**config.mk**
```make
export PLATFORM = ihp-sg13g2
export DESIGN_NAME = version_streamer_flat
export DESIGN_NICKNAME = d
export VERILOG_FILES = /design/src/rtl/version_stream_if.sv /design/src/rtl/version_streamer.sv /design/src/flat_wrapper.sv
export SDC_FILE = /design/constraint.sdc
export NUM_CORES = 1
export LEC_CHECK = 0
export ABC_AREA = 1
export CELL_PAD_IN_SITES_DETAIL_PLACEMENT = 0
export CELL_PAD_IN_SITES_GLOBAL_PLACEMENT = 1
export CORE_MARGIN = 18
export CORE_UTILIZATION = 52
export CTS_CLUSTER_DIAMETER = 150
export CTS_CLUSTER_SIZE = 8
export DETAILED_ROUTE_END_ITERATION = 8
export DONT_BUFFER_PORTS = 1
export GPL_TIMING_DRIVEN = 0
export PLACE_DENSITY_LB_ADDON = 0.1
export SLEW_MARGIN = 0
export SYNTH_ARGS = -nofsm -noshare
export SYNTH_HDL_FRONTEND = slang
export SYNTH_SLANG_ARGS = --single-unit
```
**constraint.sdc**
```tcl
create_clock -name clk -period 2.4 [get_ports clk]
set_input_delay 0.24 -clock clk [delete_from_list [all_inputs] [get_ports clk]]
set_output_delay 0.24 -clock clk [all_outputs]
set_load 0.05 [all_outputs]
```
**src/rtl/version_stream_if.sv**
```systemverilog
// Byte-stream valid/ready link carrying framed build-identity records.
// The master drives data/valid/last and the slave returns ready.
interface version_stream_if;
    logic [7:0] data;
    logic       valid;
    logic       last;
    logic       ready;

    modport master (output data, output valid, output last, input ready);
    modport slave  (input data, input valid, input last, output ready);
endinterface

```
**src/rtl/version_streamer.sv**
```systemverilog
// Build-identity reporter: snapshots info_i on request and streams SYNC, LEN, payload (MSB first).
// Optional trailing checksum byte is enabled by defining VERSION_STREAM_CSUM_EN.
module version_streamer #(
    parameter int         INFO_BYTES = 11,
    parameter logic [7:0] SYNC_BYTE  = 8'hA5,
    parameter int         CNT_W      = 16
) (
    input  logic                    clk,
    input  logic                    rst,
    input  logic [INFO_BYTES*8-1:0] info_i,
    input  logic                    req_i,
    output logic                    busy_o,
    version_stream_if.master        m,
    output logic [CNT_W-1:0]        frame_cnt_o
);

    localparam int         IDX_W    = (INFO_BYTES > 1) ? $clog2(INFO_BYTES) : 1;
    localparam logic [7:0] LEN_BYTE = 8'(INFO_BYTES);
`ifdef VERSION_STREAM_CSUM_EN
    localparam bit         CSUM_EN  = 1'b1;
`else
    localparam bit         CSUM_EN  = 1'b0;
`endif

    typedef enum logic [2:0] {IDLE, SYNC, LEN, PAY, CSUM} state_t;

    state_t                  state_reg;
    logic [INFO_BYTES*8-1:0] snap_reg;
    logic [IDX_W-1:0]        idx_reg;
    logic                    pending_reg;
    logic                    busy_reg;
    logic [7:0]              data_reg;
    logic                    valid_reg;
    logic                    last_reg;
    logic [CNT_W-1:0]        cnt_reg;
`ifdef VERSION_STREAM_CSUM_EN
    logic [7:0]              sum_reg;
`endif

    logic [7:0] snap_bytes [INFO_BYTES];
    logic       hs;
    logic       last_hs;

    generate
        for (genvar gi = 0; gi < INFO_BYTES; gi++) begin : g_snap_bytes
            assign snap_bytes[gi] = snap_reg[gi*8 +: 8];
        end
    endgenerate

    assign hs      = valid_reg && m.ready;
    assign last_hs = hs && last_reg;

    always_ff @(posedge clk) begin
        if (rst) begin
            state_reg   <= IDLE;
            snap_reg    <= '0;
            idx_reg     <= '0;
            pending_reg <= 1'b0;
            busy_reg    <= 1'b0;
            data_reg    <= 8'h00;
            valid_reg   <= 1'b0;
            last_reg    <= 1'b0;
            cnt_reg     <= '0;
`ifdef VERSION_STREAM_CSUM_EN
            sum_reg     <= 8'h00;
`endif
        end else begin
            // One-deep request memory; a request on the closing handshake is served directly below.
            if (req_i && state_reg != IDLE && !last_hs)
                pending_reg <= 1'b1;

            case (state_reg)
                IDLE: begin
                    busy_reg <= req_i;
                    if (req_i) begin
                        snap_reg  <= info_i;
                        state_reg <= SYNC;
                        data_reg  <= SYNC_BYTE;
                        valid_reg <= 1'b1;
                        last_reg  <= 1'b0;
                    end
                end
                SYNC: begin
`ifdef VERSION_STREAM_CSUM_EN
                    sum_reg <= 8'h00;
`endif
                    if (hs) begin
                        state_reg <= LEN;
                        data_reg  <= LEN_BYTE;
                    end
                end
                LEN: begin
                    if (hs) begin
`ifdef VERSION_STREAM_CSUM_EN
                        sum_reg <= sum_reg + data_reg;
`endif
                        state_reg <= PAY;
                        idx_reg   <= IDX_W'(INFO_BYTES - 1);
                        data_reg  <= snap_bytes[INFO_BYTES-1];
                        last_reg  <= !CSUM_EN && (INFO_BYTES == 1);
                    end
                end
                PAY: begin
                    if (hs) begin
`ifdef VERSION_STREAM_CSUM_EN
                        sum_reg <= sum_reg + data_reg;
`endif
                        if (idx_reg == '0) begin
`ifdef VERSION_STREAM_CSUM_EN
                            state_reg <= CSUM;
                            data_reg  <= 8'h00 - (sum_reg + data_reg);
                            last_reg  <= 1'b1;
`endif
                        end else begin
                            idx_reg  <= idx_reg - 1'b1;
                            data_reg <= snap_bytes[idx_reg - 1'b1];
                            last_reg <= !CSUM_EN && (idx_reg == IDX_W'(1));
                        end
                    end
                end
                CSUM: begin
                    // Completion is handled by the last-byte handshake path below.
                end
                default: state_reg <= IDLE;
            endcase

            // Frame completion overrides the per-state updates above.
            if (last_hs) begin
                cnt_reg <= cnt_reg + 1'b1;
                if (pending_reg || req_i) begin
                    pending_reg <= 1'b0;
                    snap_reg    <= info_i;
                    state_reg   <= SYNC;
                    data_reg    <= SYNC_BYTE;
                    valid_reg   <= 1'b1;
                    last_reg    <= 1'b0;
                end else begin
                    state_reg <= IDLE;
                    valid_reg <= 1'b0;
                    last_reg  <= 1'b0;
                end
            end
        end
    end

    assign m.data      = data_reg;
    assign m.valid     = valid_reg;
    assign m.last      = last_reg;
    assign busy_o      = busy_reg;
    assign frame_cnt_o = cnt_reg;

endmodule

```
**src/flat_wrapper.sv**
```systemverilog
// flat-port wrapper written by rule: the top's interface ports become plain ports
module version_streamer_flat 
#(
    parameter int         INFO_BYTES = 11,
    parameter logic [7:0] SYNC_BYTE  = 8'hA5,
    parameter int         CNT_W      = 16
)
  (clk, rst, info_i, req_i, busy_o, frame_cnt_o, m_data, m_valid, m_last, m_ready);
  version_stream_if m_i ();
  input  logic clk;
  input  logic rst;
  input  logic [INFO_BYTES*8-1:0] info_i;
  input  logic req_i;
  output logic busy_o;
  output logic [CNT_W-1:0] frame_cnt_o;
  output wire logic [$bits(m_i.data)-1:0] m_data;
  output wire logic [$bits(m_i.valid)-1:0] m_valid;
  output wire logic [$bits(m_i.last)-1:0] m_last;
  input wire logic [$bits(m_i.ready)-1:0] m_ready;
  assign m_data = m_i.data;
  assign m_valid = m_i.valid;
  assign m_last = m_i.last;
  assign m_i.ready = m_ready;
  version_streamer #(.INFO_BYTES(INFO_BYTES), .SYNC_BYTE(SYNC_BYTE), .CNT_W(CNT_W)) u_core (.clk(clk), .rst(rst), .info_i(info_i), .req_i(req_i), .busy_o(busy_o), .m(m_i), .frame_cnt_o(frame_cnt_o));
endmodule
```
### Word-level counts from Yosys, hierarchy flattened

Index checks and enable logic that the tools add are counted.

| operators by class | value |
|---|---|
| divide/modulo/power cells | 0 |
| multiplexer cells | 37 |
| multiply operators | 0 |
| reductions and logical operators | 19 |
| equality and inequality tests | 13 |
| add/sub/neg operators | 2 |
| bitwise operators | 1 |
| order comparisons | 1 |
| shifts and indexed selects | 0 |

Operators by type and width:

| cell | number |
|---|---|
| two-way mux 88 bit | 4 |
| two-way mux 8 bit | 9 |
| binary-select mux 8 bit (select 4 bit) | 1 |
| one-hot mux 8 bit (4 select lines) | 1 |
| adder 16 x 1 -> 16 bit, second input constant | 1 |
| two-way mux 1 bit | 12 |
| two-way mux 3 bit | 4 |
| two-way mux 4 bit | 3 |
| one-hot mux 3 bit (4 select lines) | 1 |
| one-hot mux 4 bit (2 select lines) | 1 |
| AND reduction 4 bit | 2 |
| == test 3 x 2 -> 1 bit, second input constant | 2 |
| inequality test 2 x 1 -> 1 bit, second input constant | 3 |
| inequality test 3 x 1 -> 1 bit, second input constant | 2 |
| nonzero test 2 bit | 3 |
| nonzero test 3 bit | 2 |
| >= comparator 5 bit, second input constant | 1 |
| NOT 4 -> 5 bit | 1 |
| AND reduction 5 bit | 1 |
| == test 4 x 1 -> 1 bit, second input constant | 1 |
| logical AND 1 bit | 4 |
| logical NOT 4 bit | 1 |
| inequality test 2 bit, second input constant | 2 |
| OR reduction 2 bit | 2 |
| other kinds (9) | 9 |

| word-level totals | value |
|---|---|
| bits in latches | 0 |
| RAM bits | 0 |
| register bits | 123 |
| memories | 0 |
| memory bits (read-only) | 0 |
| output and inout port bits | 27 |
| input bits | 92 |
| word-level logic and storage cells | 82 |

### Logic depth before layout (Yosys ltp)

Gate-level depths: netlist of the first run.

| depth | value |
|---|---|
| depth after elaboration | 10 |
| mapped depth | 14 |
| mapped depth without buffers | 12 |

### Least setup slack after synthesis of the first run

Ideal clock, no wire load.

| timing | value |
|---|---|
| kind | reg-to-reg |
| start point | reg u_core.valid_reg, in the netlist u_core.m.valid |
| end point | reg u_core.cnt_reg[15], in the netlist u_core.frame_cnt_o[15] |
| setup slack | 799 ps |
| clock period less this slack | 1601 ps |
| cell stages (with the launch flop) | 11 |
| setup time | 120 ps |
| data required time | 2280 ps |
| data arrival time | 1481 ps |
| buffers on the path | 1 |
| path through | dfrbpq_1 -> nand3_1 -> buf_4 -> nor2_2 -> nand4_1 -> nor3_2 -> nand4_1 -> nor3_2 -> nand2_2 -> nand2b_2 -> nor2b_2 |

| between the ends | value |
|---|---|
| cells in the longest elaborated chain, start to end | 2 |

RTL lines:

| what | line | source |
|---|---|---|
| from (decl) | version_streamer.sv:33 | `logic valid_reg;` |
| from (signal assigned) | version_streamer.sv:61 | `valid_reg <= 1'b0;` |
| from (signal assigned) | version_streamer.sv:79 | `valid_reg <= 1'b1;` |
| from (signal assigned) | version_streamer.sv:135 | `valid_reg <= 1'b1;` |
| logical AND 1 bit | version_streamer.sv:50 | `assign hs = valid_reg && m.ready;` |
| logical AND 1 bit | version_streamer.sv:51 | `assign last_hs = hs && last_reg;` |
| to (signal assigned) | version_streamer.sv:129 | `cnt_reg <= cnt_reg + 1'b1;` |
| to (decl) | version_streamer.sv:35 | `logic [CNT_W-1:0] cnt_reg;` |

No other way between the ends.
A chain may end at the register's enable or synchronous reset.

### Worst setup path after layout of the first run

| timing | value |
|---|---|
| start point | reg u_core.valid_reg, in the netlist u_core.m.valid |
| end point | reg u_core.snap_reg[21] |

| between the ends | value |
|---|---|
| cells in the longest elaborated chain, start to end | 3 |

RTL lines:

| what | line | source |
|---|---|---|
| logical AND 1 bit | version_streamer.sv:50 |  |
| logical AND 1 bit | version_streamer.sv:51 |  |
| two-way mux 88 bit | version_streamer.sv:128 | `if (last_hs) begin` |
| to (signal assigned) | version_streamer.sv:76 | `snap_reg <= info_i;` |
| to (signal assigned) | version_streamer.sv:132 | `snap_reg <= info_i;` |
| to (decl) | version_streamer.sv:28 | `logic [INFO_BYTES*8-1:0] snap_reg;` |

No other way between the ends.

==> summary.txt, run 1 <==
Routing
  – DR vias/cell: 5.71
  – DRT iter0 DRCs: 368
  – Metal3 wire len: between 10000 and 15000 um
  – WL final: 27900 um
  – DRC viols: 0
  – Metal4 WL post-DR: between 1000 and 1500 um
  – WL/cell: 27.0 um
  – Post-route ant nets: 0
  – Metal2 wire length: between 10000 and 15000 um
  – DRT Pass-1 Iters: 5
  – DR vias: 5915

Logic synthesis
  – Predominant post-synthesis flop cell: dfrbpq_1
  – Mapped Area: 11100 sq um
  – #FFs+latches synth: 122
  – Largest cells by area after synthesis: dfrbpq_1 (54%), a21oi_1 (9.2%), o21ai_1 (9.0%)
  – Syn avg cell area: around 15 sq um
  – Top cells by count, synth: dfrbpq_1 (122), inv_1 (115), a21oi_1 (112)
  – Area leader, netlist: dfrbpq_1
  – Count of different cell masters after synthesis: 26
  – Sequential area share after synthesis: 54.0%
  – Synth warn: 1
  – Post-synthesis instance total: 737
  – Most frequent cell after synthesis: dfrbpq_1
  – Synth top area share: 54.0%

Pwr
  – Power Density: 417 nW/um^2
  – Peak VDD IR: 10.3 mV
  – Total power: approximately 6.3 mW
  – Leakage: 474 nW

Critical path
  – Critical-path cell list: nand3_1 > buf_4 > inv_1 > o21ai_1 > nand2_1 > buf_1 > buf_1 > buf_2 > buf_1 > buf_1 > o21ai_1 > a21oi_1
  – Setup CP Type: register to register
  – Critical path data required time: ~2.6 ns
  – CP bufs+invs: 7
  – Crit-path max cell delay: approximately 0.35 ns
  – Startpoint types: register
  – Critical Path Slowest Stage Cell: dfrbpq_1
  – Crit path DAT: 2.42 ns
  – Top delay family on crit path: buffers and inverters
  – Critical path startpoint: u_core.m.valid$_SDFFE_PP0P_
  – Reg-to-Reg Start: u_core.m.valid$_SDFFE_PP0P_
  – Crit path max fanout: 8
  – CP dominant cell by count: buf_1
  – CP endpoint kind: register

Worst hold path
  – Hold Path Class: input pin to register
  – Hold path start: info_i[26]

Timing
  – Max-fanout violation count: 1
  – Relative slew margins: 85.9%
  – Achievable Freq: approximately 460 MHz
  – Clock skew: roughly 0.0086 ns
  – Final Cycle Share: 91.3%
  – RSZ-0062 raised after global routing: false
  – Slew @ Worst Pin: approximately 0.35 ns
  – Hold Violations, Final: 0
  – Max-slew violations: 0
  – Min cycle time layout: 2.19 ns
  – Final-report setup violation count: 0
  – Setup TNS Final: 0 ns

Floorplanning
  – Die X: 182 um
  – Row cnt: 38
  – # Taps: 0
  – Die Area: 33100 sq um
  – Io pins: 119
  – Die Height: 182 um
  – Core Region: 20900 sq um
  – Starting Density: 53.0%

CTS
  – Clock Latency Late Sink: roughly 0.36 ns
  – Clock buffer depth: 3
  – CTS tree: built
  – Num CTS Buffers: 49
  – CTS Sinks: 122
  – Reg clk slew, reported paths: 0.02 ns
  – CTS Root Cell: buf_8
  – H-tree depth: 5

Layout
  – Largest register FFs: 88
  – Final nets: 1123
  – Area growth, synth to finish: 36.2%
  – Antenna diodes: 0
  – Layout cell share with drive strength beyond 1: approximately 5.9%
  – FILL cells: 963

GRT
  – Initial antenna violation count: 0
  – GRT Overall Usage: 11.4%
  – Congestion Overflow GR: 0
  – Largest net degree at the start of global routing: 17
  – Vias in the first global route: between 6000 and 7000
  – Global-route wire length before repair: 42300 um

Placed design
  – Number of buffers inserted by port buffering: 0
  – Final GP Congestion: ~0.5
  – DP HPWL: between 20000 and 25000 um

Status
  – Status: complete, but fails checks
  – Failing checks: fanout limit

Job
  – Max cap viols: 0
report_power, final:
part | internal [mW] | switching, mW
logic | 0.187 | 0.268
registers | 2.97 | 0.0940
clock network | 1.98 | 0.784
layer usage:
| layer | GRT usage [%] | part of all wire [%] | vias to the layer above |
|---|---|---|---|
| Metal5 | 0 | 0.25 | - |
| Metal4 | 0.245 | 5.2 | 8 |
| Metal3 | 18.6 | 46 | 194 |
| Metal2 | 28.0 | 49 | 2676 |
| Metal1 | - | - | 3037 |
area by class of cell:
class / instances / area (sq um) / area share [%]
tie: 122 / 885 / 5.88
sequential: 122 / 5980 / 39.7
clock buffer: 49 / 1500 / 9.98
buffer: 49 / 367 / 2.43
inverter: 115 / 626 / 4.15
timing repair buffer: 122 / 1590 / 10.5
clock inverter: 6 / 32.7 / 0.217
multi-input combinational: 450 / 4090 / 27.1
final timing paths:
| check | endpoint | slack, ns | depth (start not counted) |
|---|---|---|---|
| worst max-delay path | u_core.snap_reg[21]$_SDFF_PP0_ | 0.21 | 12 |
| worst min-delay path | u_core.snap_reg[26]$_SDFF_PP0_ | 0.01 | 2 |
| worst max register to register | u_core.snap_reg[21]$_SDFF_PP0_ | 0.21 | 12 |
| worst min register to register | u_core.pending_reg$_SDFF_PP0_ | 0.29 | 2 |
stage by stage:
stage / setup slack, ns / area [sq um] / cells / utilization, % / hold slack [ns]
global route: 0.00632 / 15100 / 1035 / 72.1 / 0.00142
finish: 0.208 / 15100 / 1035 / 72.1 / 0.0111
global placement: 0.423 / 11900 / 858 / 57.2 / 0.276
CTS: 0.107 / 15000 / 1032 / 71.9 / 0.000127
floorplan: 0.799 / 11900 / 858 / - / 0.263
detailed placement: 0.177 / 12300 / 903 / 58.7 / 0.286
worst register-to-register path, stage by stage (launching register included):
cell	delay (ns)
dfrbpq_1	0.35
nand3_1	0.14
buf_4	0.12
inv_1	0.09
o21ai_1	0.14
nand2_1	0.06
buf_1	0.22
buf_1	0.20
buf_2	0.18
buf_1	0.14
buf_1	0.21
o21ai_1	0.12
a21oi_1	0.10
kinds of logic after synthesis:
logic type             synth area share, %
buffers and inverters                 8.97
DFF                                   54.0
and+or+nand+nor                       13.9
AOI/OAI and AO/OA                     22.2
muxes                                0.820
other                               0.0656
cells in the final DEF (no fill, tap or decap), drive strengths merged, types with 5 or more instances in the layout:
cell,n
a221oi,5
nand2b,21
buf,143
nand3,29
inv,121
dlygate4sd3,77
dfrbpq,122
nor2b,8
a21oi,112
nor2,38
tiehi,122
mux2,5
nor3,20
o21ai,110
a22oi,34
nand2,59
what timing repair did:
item	4_1_cts	5_1_grt
gates resized for setup	0	1
endpoints found under the setup margin	0	12
hold endpoints to repair	74	3
setup buffers	0	0
hold buffers	74	3
Power figures use the tool's default switching activity.
==> run 2, diff against run 1 <==
==> constraint.sdc (replaced) <==
create_clock -name clk -period 2.4 [get_ports clk]
set_input_delay 0.48 -clock clk [delete_from_list [all_inputs] [get_ports clk]]
set_output_delay 0.48 -clock clk [all_outputs]
set_load 0.05 [all_outputs]
==> run 2 against run 1 <==
The flow still finishes with violations (fanout limit). Power fell by 1.3%. Worst setup slack got worse by 0.012 ns. Via count fell by 5.1%. Combinational power fell by 18%. Die area did not move. Register-to-register slack barely moved. Count of clock-buffer cells in the layout did not move.
==> summary.txt, run 2 (same netlist as run 1, synthesis figures left out) <==
Floorplanning
  – # Taps: 0 (unchanged)
  – Row cnt: 38 (unchanged)
  – Die X: 182 um (unchanged)
  – Io pins: 119 (unchanged)
  – Starting Density: 53.0% (unchanged)
  – Die Height: 182 um (unchanged)
  – Die Area: 33100 sq um (unchanged)
  – Core Region: 20900 sq um (unchanged)

Timing
  – Hold Violations, Final: 0 (unchanged)
  – Hold_ws: 0.216 ns (was 0.0111 ns)
  – Clock skew: 0.00580 ns (was 0.00858 ns)
  – Max-slew violations: 0 (unchanged)
  – Setup TNS Final: 0 ns (unchanged)
  – Final Cycle Share: 91.8% (was 91.3%)
  – RSZ-0062 raised after global routing: false (unchanged)
  – Achievable Freq: 454 MHz (was 456 MHz)
  – Max-fanout violation count: 1 (unchanged)
  – Min cycle time layout: 2.20 ns (was 2.19 ns)
  – Relative slew margins: 85.9% (about the same)
  – Final-report setup violation count: 0 (unchanged)
  – Slew @ Worst Pin: 0.354 ns (was 0.353 ns)

Critical path
  – CP endpoint kind: register (unchanged)
  – R2r setup slk: 0.20 ns (was 0.21 ns)
  – Startpoint types: register (unchanged)
  – Crit path max fanout: 8 (unchanged)
  – Setup CP Type: register to register (unchanged)
  – Worst r2r dst: u_core.snap_reg[21]$_SDFF_PP0_ (unchanged)
  – Critical path data required time: 2.63 ns (about the same)
  – Reg2reg path depth: 12 (unchanged)
  – Crit path DAT: 2.43 ns (was 2.42 ns)
  – Reg-to-Reg Start: u_core.m.valid$_SDFFE_PP0P_ (unchanged)

Worst hold path
  – WHS Endpoint: u_core.snap_reg[2]$_SDFF_PP0_ (was u_core.snap_reg[26]$_SDFF_PP0_)
  – Hold Path Depth: 2 (unchanged)
  – Hold Path Class: input pin to register (unchanged)
  – Hold path start: info_i[2] (was info_i[26])

Pwr
  – Clock power share: 44.6% (was 44.0%)
  – Net switching power: 1.13 mW (was 1.15 mW)
  – Combinational power share: 6.0% (was 7.2%)
  – Power Density: 449 nW/um^2 (was 417 nW/um^2)
  – Peak VDD IR: 10.3 mV (about the same)
  – Sw Share: 18.2% (about the same)
  – Leakage: 521 nW (was 474 nW)
  – Int Pwr: 5.07 mW (was 5.14 mW)
  – Register share of total power: 49.4% (was 48.8%)

CTS
  – H-tree depth: 5 (unchanged)
  – Reg clk slew, reported paths: 0.02 ns (about the same)
  – Clock Latency Late Sink: 0.36 ns (about the same)
  – Clock buffer depth: 3 (unchanged)
  – CTS Root Cell: buf_8 (unchanged)
  – CTS Sinks: 122 (unchanged)
  – CTS tree: built (unchanged)
  – Num CTS Buffers: 49 (unchanged)
  – CTS Hold Bufs: 0 (was 74)

Layout
  – Antenna diodes: 0 (unchanged)
  – Layout cell share with drive strength beyond 1: 6.37% (was 5.89%)
  – Final nets: 1046 (was 1123)
  – Largest register FFs: 88 (unchanged)
  – Area growth, synth to finish: 24.8% (was 36.2%)
  – Final instance area: 13800 sq um (was 15100 sq um)
  – Final core utilization: 66.1% (was 72.1%)
  – Most frequent cells in the layout: dfrbpq_1 (122), tiehi (122), inv_1 (121) (unchanged)

GRT
  – GRT Overall Usage: 11.0% (was 11.4%)
  – Initial antenna violation count: 0 (unchanged)
  – Congestion Overflow GR: 0 (unchanged)
  – Global-route wire length before repair: 40400 um (was 42300 um)
  – Largest net degree at the start of global routing: 17 (unchanged)
  – Vias in the first global route: 5740 (was 6106)

Routing
  – WL/cell: 28.1 um (was 27.0 um)
  – DRT iter0 DRCs: 276 (was 368)
  – DR vias: 5615 (was 5915)
  – DRT Pass-1 Iters: 4 (was 5)
  – DRC viols: 0 (unchanged)
  – DR vias/cell: 5.86 (was 5.71)
  – Post-route ant nets: 0 (unchanged)
  – WL final: 27000 um (was 27900 um)

Placed design
  – DP HPWL: 21400 um (unchanged)
  – Area post-placement: 12300 sq um (unchanged)
  – Final GP Congestion: 0.511 (unchanged)
  – Number of buffers inserted by port buffering: 0 (unchanged)

Job
  – Max cap viols: 0 (unchanged)

Status
  – Status: complete, but fails checks (unchanged)
  – Failing checks: fanout limit (unchanged)
## run 2: cell types whose count changed in the layout (fill, tap and decap cells not counted), sizes merged
| cell | before | now |
|---|---|---|
| dlygate4sd3 | 77 | 0 |
## run 2: power by group through the flow
stage | clock [mW] | sequential, mW | combinational, mW
2_1_floorplan | 0 | 3.06 | 0.248
3_3_place_gp | 0 | 3.08 | 0.329
3_5_place_dp | 0 | 3.09 | 0.363
4_1_cts | 2.78 | 3.07 | 0.367
5_1_grt | 2.89 | 3.08 | 0.424
6_report | 2.76 | 3.07 | 0.373
## run 2: what timing repair did
item | 4_1_cts | 5_1_grt
setup buffers | 0 | 0
setup endpoints to repair | 0 | 12
resized for setup | 0 | 1
## run 2: layout make-up
class / instances / area, sq um
Tie cell: 122 / 885
Clock buffer: 49 / 1500
Clock inverter: 6 / 32.7
Fill cell: 1067 / 7080
Multi-Input combinational cell: 450 / 4090
Sequential cell: 122 / 5980
Buffer: 49 / 367
Timing Repair Buffer: 45 / 328
Inverter: 115 / 626
## run 2: worst max-delay path, cell delays in order, from the launching register on
cell and delay (ns):
dfrbpq_1 0.35, nand3_1 0.14, buf_4 0.12, inv_1 0.09
o21ai_1 0.14, nand2_1 0.06, buf_1 0.22, buf_1 0.20
buf_2 0.19, buf_1 0.14, buf_1 0.21, o21ai_1 0.12
a21oi_1 0.10
## run 2: worst max path at each step
stage	startpoint	to	slack [ns]	cells after the start
after floorplan	m_ready	u_core.frame_cnt_o[15]$_SDFFE_PP0P_	0.69	10
after global placement	m_ready	u_core.snap_reg[22]$_SDFF_PP0_	0.34	10
after detailed placement	m_ready	u_core.snap_reg[19]$_SDFF_PP0_	0.10	12
after CTS	u_core.m.valid$_SDFFE_PP0P_	u_core.snap_reg[21]$_SDFF_PP0_	0.11	12
after global routing	u_core.m.valid$_SDFFE_PP0P_	u_core.snap_reg[21]$_SDFF_PP0_	0.009	12
final	u_core.m.valid$_SDFFE_PP0P_	u_core.snap_reg[21]$_SDFF_PP0_	0.20	12
## run 2: metrics by stage
stage | instances | total power, mW | worst slack (ns)
2_1_floorplan | 858 | 3.30 | 0.692
3_3_place_gp | 858 | 3.41 | 0.341
3_5_place_dp | 903 | 3.45 | 0.101
4_1_cts | 958 | 6.21 | 0.107
5_1_grt | 958 | 6.39 | 0.00946
6_report | 958 | 6.20 | 0.197
## run 2: metal layers
metal,up-vias,wire (um),global-route usage [%]
Metal1,2883,-,-
Metal2,2539,13000,26.5
Metal3,188,12600,18.4
Metal4,5,1290,0.218
Metal5,-,44,0
==> run 3, diff against run 2 <==
CORE_MARGIN = not set   (was 18)
==> run 3 against run 2 <==
The run still ends with fanout limit unresolved. Global-route usage increased by 0.13 points. Largest power group unchanged. Via count about the same. Die area decreased by 1.1%. Clock power about the same. Wire length is 0.87% higher. Non-clock buffer count is the same. Final area is essentially flat. Combinational power is 1% higher. Power rose by 0.21%.
==> summary.txt, run 3 (same netlist as run 1, synthesis figures left out) <==
CTS
  – Clock Latency Late Sink: 0.36 ns (about the same)
  – Num CTS Buffers: 49 (unchanged)
  – Resize count post-CTS: 0 (unchanged)
  – CTS Root Cell: buf_8 (unchanged)
  – Reg clk slew, reported paths: 0.02 ns (about the same)
  – Clock buffer depth: 3 (unchanged)
  – CTS tree: built (unchanged)
  – Post-CTS Setup Inserts: 0 (unchanged)
  – CTS Sinks: 122 (unchanged)
  – CTS Hold Bufs: 0 (unchanged)
  – H-tree depth: 5 (unchanged)

Timing
  – Max-fanout violation count: 1 (unchanged)
  – Relative slew margins: 85.7% (was 85.9%)
  – RSZ-0062 raised after global routing: false (unchanged)
  – Final-report setup violation count: 0 (unchanged)
  – Final Cycle Share: 92.2% (was 91.8%)
  – Setup TNS Final: 0 ns (unchanged)
  – Hold Violations, Final: 0 (unchanged)
  – Clock skew: 0.00446 ns (was 0.00580 ns)
  – Max-slew violations: 0 (unchanged)
  – Achievable Freq: 452 MHz (was 454 MHz)
  – Hold_ws: 0.218 ns (was 0.216 ns)
  – Slew @ Worst Pin: 0.358 ns (was 0.354 ns)
  – Min cycle time layout: 2.21 ns (was 2.20 ns)

Routing
  – DR vias: 5612 (was 5615)
  – Metal3 wire len: 12700 um (was 12600 um)
  – DRT iter0 DRCs: 364 (was 276)
  – DR vias/cell: 5.86 (about the same)
  – Metal4 WL post-DR: 1260 um (was 1290 um)
  – DRC viols: 0 (unchanged)
  – WL final: 27200 um (was 27000 um)
  – Post-route ant nets: 0 (unchanged)
  – Metal2 wire length: 13200 um (was 13000 um)
  – DRT Pass-1 Iters: 5 (was 4)
  – WL/cell: 28.4 um (was 28.1 um)

Critical path
  – Crit path max fanout: 8 (unchanged)
  – Startpoint types: register (unchanged)
  – CP endpoint kind: register (unchanged)
  – Reg-to-Reg Start: u_core.m.valid$_SDFFE_PP0P_ (unchanged)
  – Critical path startpoint: u_core.m.valid$_SDFFE_PP0P_ (unchanged)
  – Crit path DAT: 2.44 ns (was 2.43 ns)
  – Setup CP Type: register to register (unchanged)
  – Critical path data required time: 2.62 ns (was 2.63 ns)
  – R2r setup slk: 0.19 ns (was 0.20 ns)

Pwr
  – Leakage: 519 nW (was 521 nW)
  – Sw Share: 18.4% (was 18.2%)
  – Peak VDD IR: 11.4 mV (was 10.3 mV)
  – Power Density: 450 nW/um^2 (was 449 nW/um^2)
  – Clock power share: 44.6% (about the same)
  – Combinational power share: 6.1% (was 6.0%)
  – Register share of total power: 49.3% (was 49.4%)
  – Net switching power: 1.14 mW (was 1.13 mW)
  – Int Pwr: 5.07 mW (about the same)
  – Total power: 6.22 mW (was 6.20 mW)

Status
  – Status: complete, but fails checks (unchanged)
  – Failing checks: fanout limit (unchanged)

Floorplanning
  – Die Height: 181 um (was 182 um)
  – # Taps: 0 (unchanged)
  – Row cnt: 38 (unchanged)
  – Core Region: 20900 sq um (unchanged)
  – Starting Density: 53.0% (unchanged)
  – Io pins: 119 (unchanged)
  – Die X: 181 um (was 182 um)
  – Die Area: 32700 sq um (was 33100 sq um)

GRT
  – Initial antenna violation count: 0 (unchanged)
  – Congestion Overflow GR: 0 (unchanged)
  – Vias in the first global route: 5844 (was 5740)
  – GRT Overall Usage: 11.2% (was 11.0%)
  – Largest net degree at the start of global routing: 17 (unchanged)
  – Global-route wire length before repair: 41100 um (was 40400 um)

Placed design
  – Final GP Congestion: 0.509 (was 0.511)
  – DP HPWL: 21500 um (was 21400 um)
  – Number of buffers inserted by port buffering: 0 (unchanged)
  – Dpl cells: 903 (unchanged)

Worst hold path
  – Hold Path Class: input pin to register (unchanged)
  – Hold path start: info_i[57] (was info_i[2])

Layout
  – Area growth, synth to finish: 24.8% (about the same)
  – Final nets: 1046 (unchanged)
  – FILL cells: 1076 (was 1067)
  – Antenna diodes: 0 (unchanged)
  – Largest register FFs: 88 (unchanged)
  – Layout cell share with drive strength beyond 1: 6.47% (was 6.37%)
  – Most frequent cells in the layout: dfrbpq_1 (122), tiehi (122), inv_1 (121) (unchanged)
  – Post-route insts no fill: 958 (unchanged)

Job
  – Max cap viols: 0 (unchanged)
## run 3: cell count changes in the layout (fill, tap and decap cells not counted)
cell | previous run | this run
buf_1 | 90 | 89
buf_2 | 3 | 4
## run 3: worst paths after layout
path | to | cells after the start
worst max-delay path | u_core.snap_reg[24]$_SDFF_PP0_ | 12
worst min-delay path | u_core.snap_reg[57]$_SDFF_PP0_ | 2
worst max register to register | u_core.snap_reg[24]$_SDFF_PP0_ | 12
worst min register to register | u_core.pending_reg$_SDFF_PP0_ | 2
## run 3: per-layer routing
| layer | track usage (%) | share of wire, % |
|---|---|---|
| Metal5 | 0 | 0.19 |
| Metal3 | 18.6 | 47 |
| Metal4 | 0.205 | 4.6 |
| Metal2 | 26.9 | 48 |
## run 3: area by class of cell
type                    count  area (sq um)  area share, %
plain buffers              49           368           2.67
clock buffers              49          1500           10.9
clock inverters             6          32.7          0.236
inverters                 115           626           4.53
multi-input cells         450          4090           29.6
flip-flops and latches    122          5980           43.3
tie cells                 122           885           6.41
repair buffers             45           328           2.38
## run 3: power groups by stage
stage	Sequential (mW)	Clock, mW	Combinational, mW
finish	3.07	2.77	0.378
global route	3.08	2.90	0.430
CTS	3.07	2.78	0.371
detailed placement	3.09	0	0.367
global placement	3.08	0	0.329
floorplan	3.06	0	0.248
## run 3: through the flow
stage	setup slack, ns	instance area, sq um	util, %
final	0.187	13800	66.1
after global routing	0.00577	13800	66.1
after CTS	0.0326	13800	66.1
after detailed placement	0.0388	12300	58.7
after global placement	0.331	11900	57.2
after floorplan	0.692	11900	-
## run 3: worst max-delay path: stages, from the launching register on
cell and delay, ns:
dfrbpq_1 0.35, nand3_1 0.14, buf_4 0.12, inv_1 0.10, o21ai_1 0.15, nand2_1 0.06, buf_1 0.22, buf_2 0.21
buf_2 0.18, buf_1 0.14, buf_1 0.21, o21ai_1 0.10, a21oi_1 0.10
